==> src/rtl/pipelined_shifter.sv <==
// Pipelined log2 barrel shifter: left, logical-right or arithmetic-right, with sticky-out flag.
// Latency: P = ceil($clog2(W)/SPR) cycles from acceptance to out_valid when never stalled.
// Backpressure: one global advance (out_ready || !out_valid) stalls every stage; in_ready = advance.
module pipelined_shifter #(
    parameter int M                   = 23,
    parameter int E                   = 8,
    parameter int extra_bits_mantissa = 7,
    parameter int SPR                 = 2
) (
    input  logic                             clk,
    input  logic                             rst,
    input  logic                             in_valid,
    output logic                             in_ready,
    input  logic [M+extra_bits_mantissa-1:0] number_input,
    input  logic [E:0]                       shift_amount,
    input  logic                             right_shift,
    input  logic                             arithmetic_shift,
    output logic                             out_valid,
    input  logic                             out_ready,
    output logic [M+extra_bits_mantissa-1:0] number_output,
    output logic                             sticky
);

    localparam int W = M + extra_bits_mantissa;
    localparam int L = $clog2(W);
    localparam int P = (L + SPR - 1) / SPR;
    localparam logic [E:0]   W_AMT = (E + 1)'(W);
    localparam logic [W-1:0] ONES  = {W{1'b1}};

    // Everything a stage needs travels together: partial result, running sticky and control.
    typedef struct packed {
        logic [W-1:0] dat;
        logic         stk;
        logic [L-1:0] amt;
        logic         dir;    // 1: right
        logic         arith;  // arithmetic right only
        logic         sign;
        logic         sat;
    } stage_t;

    stage_t         st_q [P];
    stage_t         st_d [P];
    logic [P-1:0]   vld_q;
    logic           advance;

    assign advance  = out_ready || !out_valid;
    assign in_ready = advance;

    // Each stage applies its slice of barrel levels to the previous register; the last stage saturates.
    always_comb begin
        stage_t cur;
        for (int s = 0; s < P; s++) begin
            if (s == 0) begin
                cur.dat   = number_input;
                cur.stk   = 1'b0;
                cur.amt   = shift_amount[L-1:0];
                cur.dir   = right_shift;
                cur.arith = right_shift && arithmetic_shift;
                cur.sign  = number_input[W-1];
                cur.sat   = (shift_amount >= W_AMT);
            end else begin
                cur = st_q[s-1];
            end
            for (int k = 0; k < L; k++) begin
                if ((k / SPR) == s && cur.amt[k]) begin
                    if (cur.dir) begin
                        cur.stk = cur.stk | (|(cur.dat & ~(ONES << (1 << k))));
                        cur.dat = (cur.dat >> (1 << k)) |
                                  ((cur.arith && cur.sign) ? ~(ONES >> (1 << k)) : '0);
                    end else begin
                        cur.stk = cur.stk | (|(cur.dat & ~(ONES >> (1 << k))));
                        cur.dat = cur.dat << (1 << k);
                    end
                end
            end
            // Every input bit is either shifted out or still present, so sticky|data covers |input.
            if (s == P - 1 && cur.sat) begin
                cur.stk = cur.stk | (|cur.dat);
                cur.dat = (cur.arith && cur.sign) ? ONES : '0;
            end
            st_d[s] = cur;
        end
    end

    // Pipeline registers: all stages move together on advance, bubbles included.
    always_ff @(posedge clk or posedge rst) begin
        if (rst) begin
            vld_q <= '0;
            for (int s = 0; s < P; s++) st_q[s] <= '0;
        end else if (advance) begin
            vld_q[0] <= in_valid;
            for (int s = 1; s < P; s++) vld_q[s] <= vld_q[s-1];
            for (int s = 0; s < P; s++) st_q[s] <= st_d[s];
        end
    end

    assign out_valid     = vld_q[P-1];
    assign number_output = st_q[P-1].dat;
    assign sticky        = st_q[P-1].stk;

endmodule
==> config.mk <==
export PLATFORM = ihp-sg13g2
export DESIGN_NAME = pipelined_shifter
export DESIGN_NICKNAME = d
export VERILOG_FILES = /design/src/rtl/pipelined_shifter.sv
export SDC_FILE = /design/constraint.sdc
export NUM_CORES = 1
export LEC_CHECK = 0
export BUFFER_PORTS_ARGS = -buffer_cell sg13g2_buf_2
export CORE_ASPECT_RATIO = 1.25
export CORE_UTILIZATION = 30
export DETAILED_ROUTE_END_ITERATION = 8
export SLEW_MARGIN = 20
export SYNTH_ARGS = -nofsm -noshare
export SYNTH_HDL_FRONTEND = slang
export SYNTH_SLANG_ARGS = --single-unit
==> constraint.sdc <==
create_clock -name clk -period 4.6 [get_ports clk]
set_input_delay 0.23 -clock clk [delete_from_list [all_inputs] [get_ports clk]]
set_output_delay 0.23 -clock clk [all_outputs]
set_load 0.1 [all_outputs]
==> ihp-sg13g2_excerpts/config.mk <==
# Some lines of ihp-sg13g2/config.mk
# The design's config.mk overrides what is set with ?=.
export DONT_USE_CELLS += \
sg13g2_lgcp_1 \
sg13g2_sighold \
sg13g2_slgcp_1 \
sg13g2_dfrbp_2
export MIN_ROUTING_LAYER    ?= Metal2
export MAX_ROUTING_LAYER    ?= Metal5
==> ihp-sg13g2_excerpts/tech.lef <==
# Some lines of ihp-sg13g2/lef/sg13g2_tech.lef
LAYER Metal1
  TYPE ROUTING ;
  DIRECTION HORIZONTAL ;
  PITCH 0.42 ;
  WIDTH 0.16 ;
END Metal1
LAYER Metal2
  TYPE ROUTING ;
  DIRECTION VERTICAL ;
  PITCH 0.48 ;
  WIDTH 0.20 ;
END Metal2
LAYER Metal3
  TYPE ROUTING ;
  DIRECTION HORIZONTAL ;
  PITCH 0.42 ;
  WIDTH 0.20 ;
END Metal3
LAYER Metal4
  TYPE ROUTING ;
  DIRECTION VERTICAL ;
  PITCH 0.48 ;
  WIDTH 0.20 ;
END Metal4
LAYER Metal5
  TYPE ROUTING ;
  DIRECTION HORIZONTAL ;
  PITCH 0.42 ;
  WIDTH 0.20 ;
END Metal5
# Some lines of ihp-sg13g2/lef/sg13g2_stdcell.lef
SITE CoreSite
  CLASS CORE ;
  SIZE 0.48 BY 3.78 ;
END CoreSite
==> ihp-sg13g2_excerpts/setRC.tcl <==
# Some lines of ihp-sg13g2/setRC.tcl
# Resistance in kohm and capacitance in pF, per um of wire. Final timing uses extracted values instead.
set_layer_rc -layer Metal2 -resistance 2.53519E-03 -capacitance 1.69121E-04
set_layer_rc -layer Metal3 -resistance 1.54329E-03 -capacitance 1.82832E-04
set_layer_rc -layer Metal4 -resistance 6.31424E-04 -capacitance 1.66454E-04
set_layer_rc -layer Metal5 -resistance 6.84051E-04 -capacitance 8.57431E-05
set_wire_rc -signal -resistance 2.07259E-03 -capacitance 1.73072E-04
set_wire_rc -clock -resistance 2.48603E-03 -capacitance 1.44812E-04
==> ihp-sg13g2_excerpts/cells.lib <==
/* An excerpt, not the whole library; the values are those that the flow read. It holds, for a
   selection of cell families, the type with the most instances after synthesis (run 1). It also
   covers part of the worst setup path after synthesis (run 1). Some of that path's arcs have their
   delay table, in full. Everything else is left out. */
/* ihp-sg13g2/lib/sg13g2_stdcell_typ_1p20V_25C.lib */
library (sg13g2_stdcell_typ_1p20V_25C) {
  delay_model : table_lookup;
  capacitive_load_unit (1,pf);
  leakage_power_unit : "1pW";
  time_unit : "1ns";
  voltage_unit : "1V";
  input_threshold_pct_fall : 50;
  input_threshold_pct_rise : 50;
  nom_temperature : 25;
  nom_voltage : 1.2;
  output_threshold_pct_fall : 50;
  output_threshold_pct_rise : 50;
  slew_lower_threshold_pct_fall : 20;
  slew_lower_threshold_pct_rise : 20;
  slew_upper_threshold_pct_fall : 80;
  slew_upper_threshold_pct_rise : 80;
  operating_conditions (sg13g2_stdcell_typ_1p20V_25C) {
    process : 1;
    temperature : 25;
    voltage : 1.2;
  }
  lu_table_template (TIMING_DELAY_7x7ds1) {
    variable_1 : input_net_transition;
    variable_2 : total_output_net_capacitance;
  }
  cell (sg13g2_a21oi_1) {
    area : 9.072;
    cell_leakage_power : 114.477;
    pin (Y) {
      direction : "output";
      function : "!((A1*A2)+B1)";
    }
    pin (A1) {
      direction : "input";
      capacitance : 0.00301392;
    }
    pin (A2) {
      direction : "input";
      capacitance : 0.00304949;
    }
    pin (B1) {
      direction : "input";
      capacitance : 0.00287829;
    }
  }
  cell (sg13g2_dfrbpq_1) {
    area : 48.9888;
    cell_leakage_power : 510.516;
    pin (Q) {
      direction : "output";
      function : "IQ";
      timing () {
        related_pin : "CLK";
        timing_sense : non_unate;
        timing_type : rising_edge;
        cell_rise (TIMING_DELAY_7x7ds1) {
          index_1 ("0.0186, 0.0966, 0.174, 0.3294, 0.6408, 1.263, 2.5074");
          index_2 ("0.001, 0.0234, 0.039, 0.0648, 0.108, 0.18, 0.3");
          values ( \
            "0.156312, 0.221556, 0.264872, 0.336742, 0.456284, 0.655461, 0.98727", \
            "0.193883, 0.259702, 0.303134, 0.374646, 0.494267, 0.693571, 1.02603", \
            "0.219552, 0.28525, 0.328671, 0.400172, 0.519756, 0.718981, 1.05283", \
            "0.258003, 0.323679, 0.367198, 0.438686, 0.558207, 0.75734, 1.0894", \
            "0.313349, 0.378983, 0.422406, 0.494019, 0.613563, 0.812697, 1.14462", \
            "0.389671, 0.455303, 0.498808, 0.570266, 0.689911, 0.889149, 1.22102", \
            "0.492522, 0.55849, 0.601935, 0.673454, 0.793027, 0.992345, 1.32417" \
          );
        }
      }
    }
    pin (CLK) {
      direction : "input";
      capacitance : 0.00276968;
    }
    pin (D) {
      direction : "input";
      capacitance : 0.00141962;
    }
    pin (RESET_B) {
      direction : "input";
      capacitance : 0.00508666;
    }
    ff (IQ,IQN) {
      clear : "RESET_B'";
      clocked_on : "CLK";
      next_state : "D";
    }
  }
  cell (sg13g2_mux2_1) {
    area : 18.144;
    cell_leakage_power : 246.339;
    pin (X) {
      direction : "output";
      function : "(!S*A0)+(S*A1)";
    }
    pin (A0) {
      direction : "input";
      capacitance : 0.00278055;
    }
    pin (A1) {
      direction : "input";
      capacitance : 0.00288461;
    }
    pin (S) {
      direction : "input";
      capacitance : 0.00505031;
    }
  }
  cell (sg13g2_nand2_1) {
    area : 7.2576;
    cell_leakage_power : 81.2456;
    pin (Y) {
      direction : "output";
      function : "!(A*B)";
    }
    pin (A) {
      direction : "input";
      capacitance : 0.00288593;
    }
    pin (B) {
      direction : "input";
      capacitance : 0.00297812;
    }
  }
  cell (sg13g2_o21ai_1) {
    area : 9.072;
    cell_leakage_power : 126.64;
    pin (Y) {
      direction : "output";
      function : "!((A1+A2)*B1)";
      timing () {
        related_pin : "A2";
        timing_sense : negative_unate;
        timing_type : combinational;
        cell_rise (TIMING_DELAY_7x7ds1) {
          index_1 ("0.0186, 0.0966, 0.174, 0.3294, 0.6408, 1.263, 2.5074");
          index_2 ("0.001, 0.0234, 0.039, 0.0648, 0.108, 0.18, 0.3");
          values ( \
            "0.0584838, 0.216364, 0.323736, 0.501108, 0.797254, 1.29094, 2.11355", \
            "0.0878974, 0.251992, 0.359716, 0.537206, 0.834034, 1.32767, 2.1505", \
            "0.108542, 0.286795, 0.394957, 0.572486, 0.869307, 1.3633, 2.186", \
            "0.138326, 0.351492, 0.466028, 0.646014, 0.942668, 1.43697, 2.25916", \
            "0.182284, 0.454787, 0.590403, 0.787454, 1.09313, 1.58775, 2.4096", \
            "0.246029, 0.602823, 0.773941, 1.01491, 1.36082, 1.8818, 2.7062", \
            "0.341258, 0.812032, 1.03885, 1.34698, 1.78162, 2.39048, 3.28783" \
          );
        }
      }
    }
    pin (A1) {
      direction : "input";
      capacitance : 0.00337155;
    }
    pin (A2) {
      direction : "input";
      capacitance : 0.0033406;
    }
    pin (B1) {
      direction : "input";
      capacitance : 0.00320963;
    }
  }
}
* The excerpt's cells in the synthesized netlist (run 1)
Instances and area:
- o21ai_1 | count 135, area 1224.7 um2
- a21oi_1 | count 112, area 1016.1 um2
- dfrbpq_1 | count 108, area 5290.8 um2
- mux2_1 | count 93, area 1687.4 um2
- nand2_1 | count 89, area 645.9 um2
- types not in the excerpt (28) | count 389, area 3807.4 um2
- total | count 926, area 13672.3 um2

* Worst setup path after synthesis (run 1), arc by arc
Ideal clock, no wire load.
Start of the path: path kind reg2reg, clock arrival at the launching flip-flop 0.0000 ns
Arc by arc:
- dfrbpq_1 | arc CLK to Q, edge in and out rise to rise, input transition 0.0000 ns, load capacitance 0.1023 pF, cell delay 0.4314 ns, arrival at the output 0.4314 ns
- nor2b_1 | arc B_N to Y, edge in and out rise to rise, input transition 0.4194 ns, load capacitance 0.0027 pF, cell delay 0.1797 ns, arrival at the output 0.6112 ns
- buf_2 | arc A to X, edge in and out rise to rise, input transition 0.0476 ns, load capacitance 0.0162 pF, cell delay 0.0934 ns, arrival at the output 0.7046 ns
- inv_1 | arc A to Y, edge in and out rise to fall, input transition 0.0456 ns, load capacitance 0.0190 pF, cell delay 0.0759 ns, arrival at the output 0.7805 ns
- buf_1 | arc A to X, edge in and out fall to fall, input transition 0.0672 ns, load capacitance 0.1271 pF, cell delay 0.3602 ns, arrival at the output 1.1408 ns
- o21ai_1 | arc A2 to Y, edge in and out fall to rise, input transition 0.3917 ns, load capacitance 0.0029 pF, cell delay 0.1664 ns, arrival at the output 1.3072 ns
- inv_1 | arc A to Y, edge in and out rise to fall, input transition 0.1219 ns, load capacitance 0.0014 pF, cell delay 0.0448 ns, arrival at the output 1.3520 ns
At the end point: data arrival time 1.3520 ns, data required time 4.4787 ns, setup slack 3.1267 ns

==> results of run 1 <==
-- worst reg2reg max path: cells and delay by family, from the launching register on --
family                 cells  stage delay, ps
DFF                        1             180
AOI/OAI and AO/OA          1              40
and+or+nand+nor            2             320
buffers and inverters      5             940
-- cells by family (layout without fill, tap and decap cells) --
logic type | count (synthesis) | count (layout)
flip-flops | 108 | 108
multiplexers | 98 | 98
AO/OA/AOI/OAI | 299 | 299
AND/OR/NAND/NOR | 285 | 285
buffers and inverters | 136 | 237
-- worst paths after layout --
path,from,end,cells past startpoint
max,vld_q[2]$_DFFE_PP0P_,st_q[69]$_DFFE_PP0P_,8
min,shift_amount[3],st_d[47]$_DFFE_PP0P_,3
max reg2reg,vld_q[2]$_DFFE_PP0P_,st_q[69]$_DFFE_PP0P_,8
min reg2reg,vld_q[1]$_DFFE_PP0P_,vld_q[2]$_DFFE_PP0P_,1
max in group asynchronous,rst,number_output[15]$_DFFE_PP0P_,7
min in group asynchronous,rst,st_q[105]$_DFFE_PP0P_,2
-- cells in the final DEF (no fill, tap or decap) --
master and instances:
a21oi_1 112, nor3_2 1, buf_1 114, a21o_1 22, nand2b_1 31, inv_2 3
or2_1 1, buf_2 77, nand4_1 3, inv_1 26, nand2_1 89, a21oi_2 2
nor2b_1 34, mux4_1 2, a221oi_1 2, and3_1 1, nor4_2 1, a22oi_1 26
dfrbpq_1 108, nor3_1 9, nor2_1 51, buf_8 1, nand3_1 29, o21ai_1 135
and2_1 10, mux2_2 3, mux2_1 93, buf_16 16, nor2_2 2, or4_1 1
nand3b_1 9, nor4_1 13
-- area by class of cell --
cell class | count | area share (%)
multi-input cells | 682 | 47.9
repair buffers | 191 | 10.3
inverters | 25 | 0.954
flip-flops and latches | 108 | 35.7
clock inverters | 4 | 0.147
clock buffers | 17 | 5.05
-- layer usage --
layer,vias to the layer above,global-route usage [%],wire length [um]
Metal1,3512,-,-
Metal2,3074,14.1,13800
Metal3,203,9.89,12700
Metal4,4,0.118,1340
Metal5,-,0,38
-- stage by stage --
step | power (mW) | hold WS, ps | cell area, um^2
6_report | 3.89 | 112 | 14800
3_5_place_dp | 3.11 | 276 | 14100
4_1_cts | 3.90 | 82.6 | 14800
3_3_place_gp | 3.10 | 273 | 14100
2_1_floorplan | 2.84 | 260 | 13700
5_1_grt | 4.07 | 95.1 | 14800
-- sequential cells by signal (all words and copies together) (netlist names) --
register,flops
st_d,12
sticky,1
number_output,30
vld_q,3
st_q,62
-- power groups by stage --
stage	logic (mW)	clock network, mW	registers, mW
2_1_floorplan	1.05	0	1.79
3_5_place_dp	1.23	0	1.89
3_3_place_gp	1.22	0	1.89
5_1_grt	1.33	0.828	1.91
6_report	1.23	0.781	1.87
4_1_cts	1.23	0.792	1.88
==> summary.md, run 1 <==
| Metric | Value |
|---|---|
| Outcome | `finished, violations left` |
| Failing checks | `fanout limit` |
| Final worst path period share | `35.0%` |
| Fmax | `0.620 GHz` |
| Critical path startpoint category | `register` |
| Final Core Density | `33.2%` |
| Fin cells | `1,027` |
| Synth Cell Area | `0.0137 mm^2` |
| Sequential share of the synthesized area | `38.7%` |
| Total grt overflow | `0` |
| Clock sinks | `108` |
| Slew at the pin with the worst max-slew slack | `263 ps` |
| Final setup fails | `0` |
| Largest family of logic cells by synthesized area | `compound AO/OA/AOI/OAI gates` |
| Die H | `274 um` |
| WP data arrival | `1780 ps` |
| CP endpoint kind | `register` |
| Warnings, synthesis | `1` |
| Post-synth top flop | `dfrbpq_1` |
| Area share of the largest cell type after synthesis | `38.7%` |
| Via/cell ratio | `6.61` |
| Commonest cells post-synth | `135 x o21ai_1, 112 x a21oi_1, 108 x dfrbpq_1, 93 x mux2_1, 89 x nand2_1` |
| CTS Hold Bufs | `0` |
| R2R Setup Slk | `2990 ps` |
| Register area | `0.00529 mm^2` |
| Area Overhead vs Synth | `8.53%` |
| First-pass GRT wire length | `43.6 mm` |
| Share of cells above drive strength 1 | `10.3%` |
| Number of antenna violations at the first check in global routing | `0` |
| Gp weighted congestion | `0.517` |
| Core Area | `0.0447 mm^2` |
| Setup bufs post-CTS | `0` |
| Hold/Removal Path Class | `in -> reg` |
| Nets | `1,070` |
| Clock share of power | `20.1%` |
| Sw frac | `32.8%` |
| Starting density of the core | `30.6%` |
| Max-fanout violation count | `1` |
| Max-slew violations | `0` |
| Io pins | `78` |
| Placed Cells | `1,006` |
| Critical Path RT | `4770 ps` |
| Largest net degree at the start of global routing | `17` |
| Worst-path fanout max | `8` |
| Hpwl dp | `22.5 mm` |
| #FFs+latches synth | `108` |
| Clock Tree Root | `buf_8` |
| Port buffer count | `77` |
| Synth top area cells | `dfrbpq_1 39%, mux2_1 12%, o21ai_1 9.0%, a21oi_1 7.4%, nand2_1 4.7%` |
| DR pass1 iterations | `4` |
| Total wire length | `27.9 mm` |
| Sw power | `1.28 mW` |
| Die area | `0.0618 mm^2` |
| Die W | `226 um` |
| Final worst setup slack | `2990 ps` |
| Flop pwr share | `48.2%` |
| Avg Cell Area, Syn | `14.8 um^2` |
| Row count | `62` |
| CTS buffer count | `17` |
| RSZ-0062 raised after global routing | `false` |
| Endpoints failing hold | `0` |
| Dpl ws | `2860 ps` |
| # fillers | `2,972` |
| Crit-path cells | `nor2b_1 > buf_1 > buf_1 > buf_1 > buf_1 > buf_1 > nand2_1 > o21ai_1` |
| Comb power frac | `31.7%` |
| Cts repair resizes | `0` |
| Wire length per cell | `27.2 um` |
| Top delay family on crit path | `buffers and inverters` |
| Max incr delay on CP | `240 ps` |
| Clock transition at the registers of the reported paths | `30 ps` |
| H-tree depth | `4` |
| Post-Route Setup TNS | `0 ps` |
| Clock period minus worst slack | `1610 ps` |
| Diode count | `0` |
| Power per cell area | `262 mW/mm^2` |
| Layout Skew | `3.00 ps` |
| Num tapcells | `0` |
| Slew HR | `89.5%` |
| Cells after synthesis | `926` |
| Internal | `2.61 mW` |
| Post-synthesis compound-gate area fraction | `20.9%` |
| Most frequent cell on the critical path | `buf_1` |
| Net Count, Synth | `971` |
| Initial DRC count | `408` |
| Total number of vias | `6,793` |
| Bufs and invs on worst path | `5` |
| Worst IR drop on VDD | `2.58 mV` |
| Simple-Gate Fraction of Synth Area | `17.7%` |
| GRT Util Overall | `5.92%` |
| Synth cell types | `33` |
| Most frequent cell after synthesis | `o21ai_1` |
| Clock Latency Late Sink | `300 ps` |
| Worst path slowest cell | `nor2b_1` |
| Xor-xnor portion of the synthesized cell area | `0%` |
| WS Path Type | `reg -> reg` |
| Clock Path Buffers | `2` |
| Synth area leader | `dfrbpq_1` |
| Max-Cap Viols | `0` |
| Antenna-violating nets left | `0` |
| Vias in the first global route | `6,856` |
| Post-synthesis mux area share | `13.3%` |
| Area of the multi-input gates | `0.00711 mm^2` |
| Remaining DRCs | `0` |
| Pleak | `1930 nW` |
| TritonCTS clock tree | `done` |
(Power assumes the default switching activity.)
==> run 2, diff against run 1 <==
Clock period 4.6 ns to 1.6 ns, I/O delays scaled along.
==> run 2 against run 1 <==
Against the previous run: utilization is 0.82 points higher; hold slack got worse by 67 ps; sequential share of layout area decreased by 0.86 points; cell count is 2.8% higher; clock power grew to 2.9 times the previous value; routed wire length rose by 3.7%; largest cell class unchanged; the flow still finishes with violations (fanout limit); maximum frequency up 16%; die area did not move; final area rose by 2.5%; first-iteration DRC count down 15%; sequential power increased to 2.9 times the previous value; sequential cell count unchanged.
==> summary.md, run 2 (same netlist as run 1, synthesis figures left out) <==
| Metric | Value |
|---|---|
| Outcome | `finished, violations left (unchanged)` |
| Failing checks | `fanout limit (unchanged)` |
| Port buffer count | `77 (unchanged)` |
| Layout Skew | `17.1 ps (was 3.00 ps)` |
| Clock Path Buffers | `2 (unchanged)` |
| # fillers | `2,975 (was 2,972)` |
| Sw frac | `33.0% (was 32.8%)` |
| Vias in the first global route | `6,919 (was 6,856)` |
| Register area | `0.00529 mm^2 (unchanged)` |
| Bufs and invs on worst path | `1 (was 5)` |
| Initial DRC count | `345 (was 408)` |
| Clock Latency Late Sink | `310 ps (was 300 ps)` |
| Hpwl dp | `23.5 mm (was 22.5 mm)` |
| Area of the multi-input gates | `0.00711 mm^2 (unchanged)` |
| Slew at the pin with the worst max-slew slack | `255 ps (was 263 ps)` |
| Core Area | `0.0447 mm^2 (unchanged)` |
| Post-Route Setup TNS | `0 ps (unchanged)` |
| Final worst path period share | `86.5% (was 35.0%)` |
| GRT Util Overall | `6.15% (was 5.92%)` |
| Critical Path RT | `1770 ps (was 4770 ps)` |
| Comb power frac | `32.4% (was 31.7%)` |
| Power per cell area | `745 mW/mm^2 (was 262 mW/mm^2)` |
| Sw power | `3.73 mW (was 1.28 mW)` |
| Area Overhead vs Synth | `11.2% (was 8.53%)` |
| Starting density of the core | `30.6% (unchanged)` |
| Commonest non-fill, non-tap cell in the layout | `o21ai_1 (unchanged)` |
| Remaining DRCs | `0 (unchanged)` |
| Wire length on Metal2 | `14.5 mm (was 13.8 mm)` |
| Top delay family on crit path | `multiplexers (was buffers and inverters)` |
| Clock sinks | `108 (unchanged)` |
| Critical path startpoint category | `register (unchanged)` |
| Max-slew violations | `0 (unchanged)` |
| RSZ-0062 raised after global routing | `false (unchanged)` |
| WP data arrival | `1560 ps (was 1780 ps)` |
| Slew HR | `89.8% (was 89.5%)` |
| Cell depth of the worst setup path | `6 (was 8)` |
| Total wire length | `28.9 mm (was 27.9 mm)` |
| Worst Hold Depth | `3 (unchanged)` |
| Die H | `274 um (unchanged)` |
| Nets | `1,099 (was 1,070)` |
| Max incr delay on CP | `280 ps (was 240 ps)` |
| R2R depth | `6 (was 8)` |
| Most frequent cells in the layout | `135 x o21ai_1, 119 x buf_1, 112 x a21oi_1 (was 135 x o21ai_1, 114 x buf_1, 112 x a21oi_1)` |
| H-tree depth | `4 (unchanged)` |
| Antenna-violating nets left | `0 (unchanged)` |
| Die W | `226 um (unchanged)` |
| CP endpoint kind | `register (unchanged)` |
| DR WL Metal4 | `1.48 mm (was 1.34 mm)` |
| Largest net degree at the start of global routing | `17 (unchanged)` |
| TritonCTS clock tree | `done (unchanged)` |
| Io pins | `78 (unchanged)` |
| Pleak | `1910 nW (was 1930 nW)` |
| Row count | `62 (unchanged)` |
| Crit-path cells | `buf_1 > mux2_1 > mux2_1 > nor4_1 > a21o_1 > a22oi_1 (was nor2b_1 > buf_1 > buf_1 > buf_1 > buf_1 > buf_1 > nand2_1 > o21ai_1)` |
| Final setup fails | `0 (unchanged)` |
| Total number of vias | `6,874 (was 6,793)` |
| Number of antenna violations at the first check in global routing | `0 (unchanged)` |
| Most flops, register | `st_q (unchanged)` |
| Worst path slowest cell | `dfrbpq_1 (was nor2b_1)` |
| WS Path Type | `reg -> reg (unchanged)` |
| Via/cell ratio | `6.51 (was 6.61)` |
| Total grt overflow | `0 (unchanged)` |
| Die area | `0.0618 mm^2 (unchanged)` |
| Final Core Density | `34.0% (was 33.2%)` |
| Internal | `7.59 mW (was 2.61 mW)` |
| Max-Cap Viols | `0 (unchanged)` |
| Hold/Removal Path Class | `in -> reg (unchanged)` |
| Most frequent cell on the critical path | `mux2_1 (was buf_1)` |
| Max-fanout violation count | `1 (unchanged)` |
| Clock transition at the registers of the reported paths | `30 ps (about the same)` |
| Worst-path fanout max | `8 (unchanged)` |
| Diode count | `0 (unchanged)` |
| Clock period minus worst slack | `1380 ps (was 1610 ps)` |
| Clock share of power | `20.1% (about the same)` |
| Clock Tree Root | `buf_8 (unchanged)` |
| Wire length per cell | `27.4 um (was 27.2 um)` |
| Metal3 wire length | `13.0 mm (was 12.7 mm)` |
| Fmax | `0.722 GHz (was 0.620 GHz)` |
| First-pass GRT wire length | `45.0 mm (was 43.6 mm)` |
| CTS buffer count | `17 (unchanged)` |
| Share of cells above drive strength 1 | `12.0% (was 10.3%)` |
| Endpoints failing hold | `0 (unchanged)` |
| Number of flip-flops in the largest register | `62 (unchanged)` |
| Num tapcells | `0 (unchanged)` |
| Worst IR drop on VDD | `15.8 mV (was 2.58 mV)` |
| Gp weighted congestion | `0.515 (was 0.517)` |
| Flop pwr share | `47.5% (was 48.2%)` |
| DR pass1 iterations | `5 (was 4)` |
| R2R Setup Slk | `220 ps (was 2990 ps)` |
| Setup bufs post-CTS | `0 (unchanged)` |
run 2: routing by layer:
layer / share of wire [%] / vias up / global-route usage, %
Metal1: - / 3560 / -
Metal5: 0.083 / - / 0
Metal3: 45 / 206 / 9.95
Metal4: 5.1 / 8 / 0.202
Metal2: 50 / 3100 / 14.9
run 2: power by group through the flow:
| stage | Sequential (mW) | Clock [mW] | Combinational, mW |
|---|---|---|---|
| finish | 5.38 | 2.27 | 3.66 |
| detailed placement | 5.42 | 0 | 3.64 |
| CTS | 5.39 | 2.31 | 3.66 |
| floorplan | 5.13 | 0 | 3.01 |
| global placement | 5.42 | 0 | 3.61 |
| global route | 5.46 | 2.42 | 3.96 |
run 2: final timing paths:
| kind | end | start |
|---|---|---|
| hold / removal | st_q[90]$_DFFE_PP0P_ | number_input[0] |
| min in group asynchronous | st_q[52]$_DFFE_PP0P_ | rst |
| hold reg to reg | number_output[12]$_DFFE_PP0P_ | number_output[12]$_DFFE_PP0P_ |
| setup reg to reg | st_q[49]$_DFFE_PP0P_ | st_d[43]$_DFFE_PP0P_ |
| max in group asynchronous | st_d[2]$_DFFE_PP0P_ | rst |
| setup / recovery | st_q[49]$_DFFE_PP0P_ | st_d[43]$_DFFE_PP0P_ |
run 2: area by class of cell:
cell class	instances	share of cell area, %
multi-input cells	682	46.8
flip-flops and latches	108	34.8
repair buffers	220	12.4
clock buffers	17	4.93
inverters	25	0.943
clock inverters	4	0.143
run 2: timing repair:
item	CTS	global route
hold buffers	4	0
setup endpoints to repair	0	0
hold endpoints to repair	4	0
gates resized for setup	0	0
run 2: tightest hold or removal path: stages:
cell and delay (ps):
buf_2 80, a22oi_1 70, o21ai_1 60
run 2: per-stage QoR:
stage | cell area, um^2 | std cells | hold slack [ps] | total power, mW | setup slack (ps)
6_report | 15200 | 1056 | 44.7 | 11.3 | 216
5_1_grt | 15200 | 1056 | 55.6 | 11.8 | 152
4_1_cts | 15200 | 1056 | 29.2 | 11.4 | 234
3_5_place_dp | 14400 | 1031 | 257 | 9.06 | 247
3_3_place_gp | 14400 | 1031 | 257 | 9.03 | 285
2_1_floorplan | 13700 | 926 | 176 | 8.15 | 127
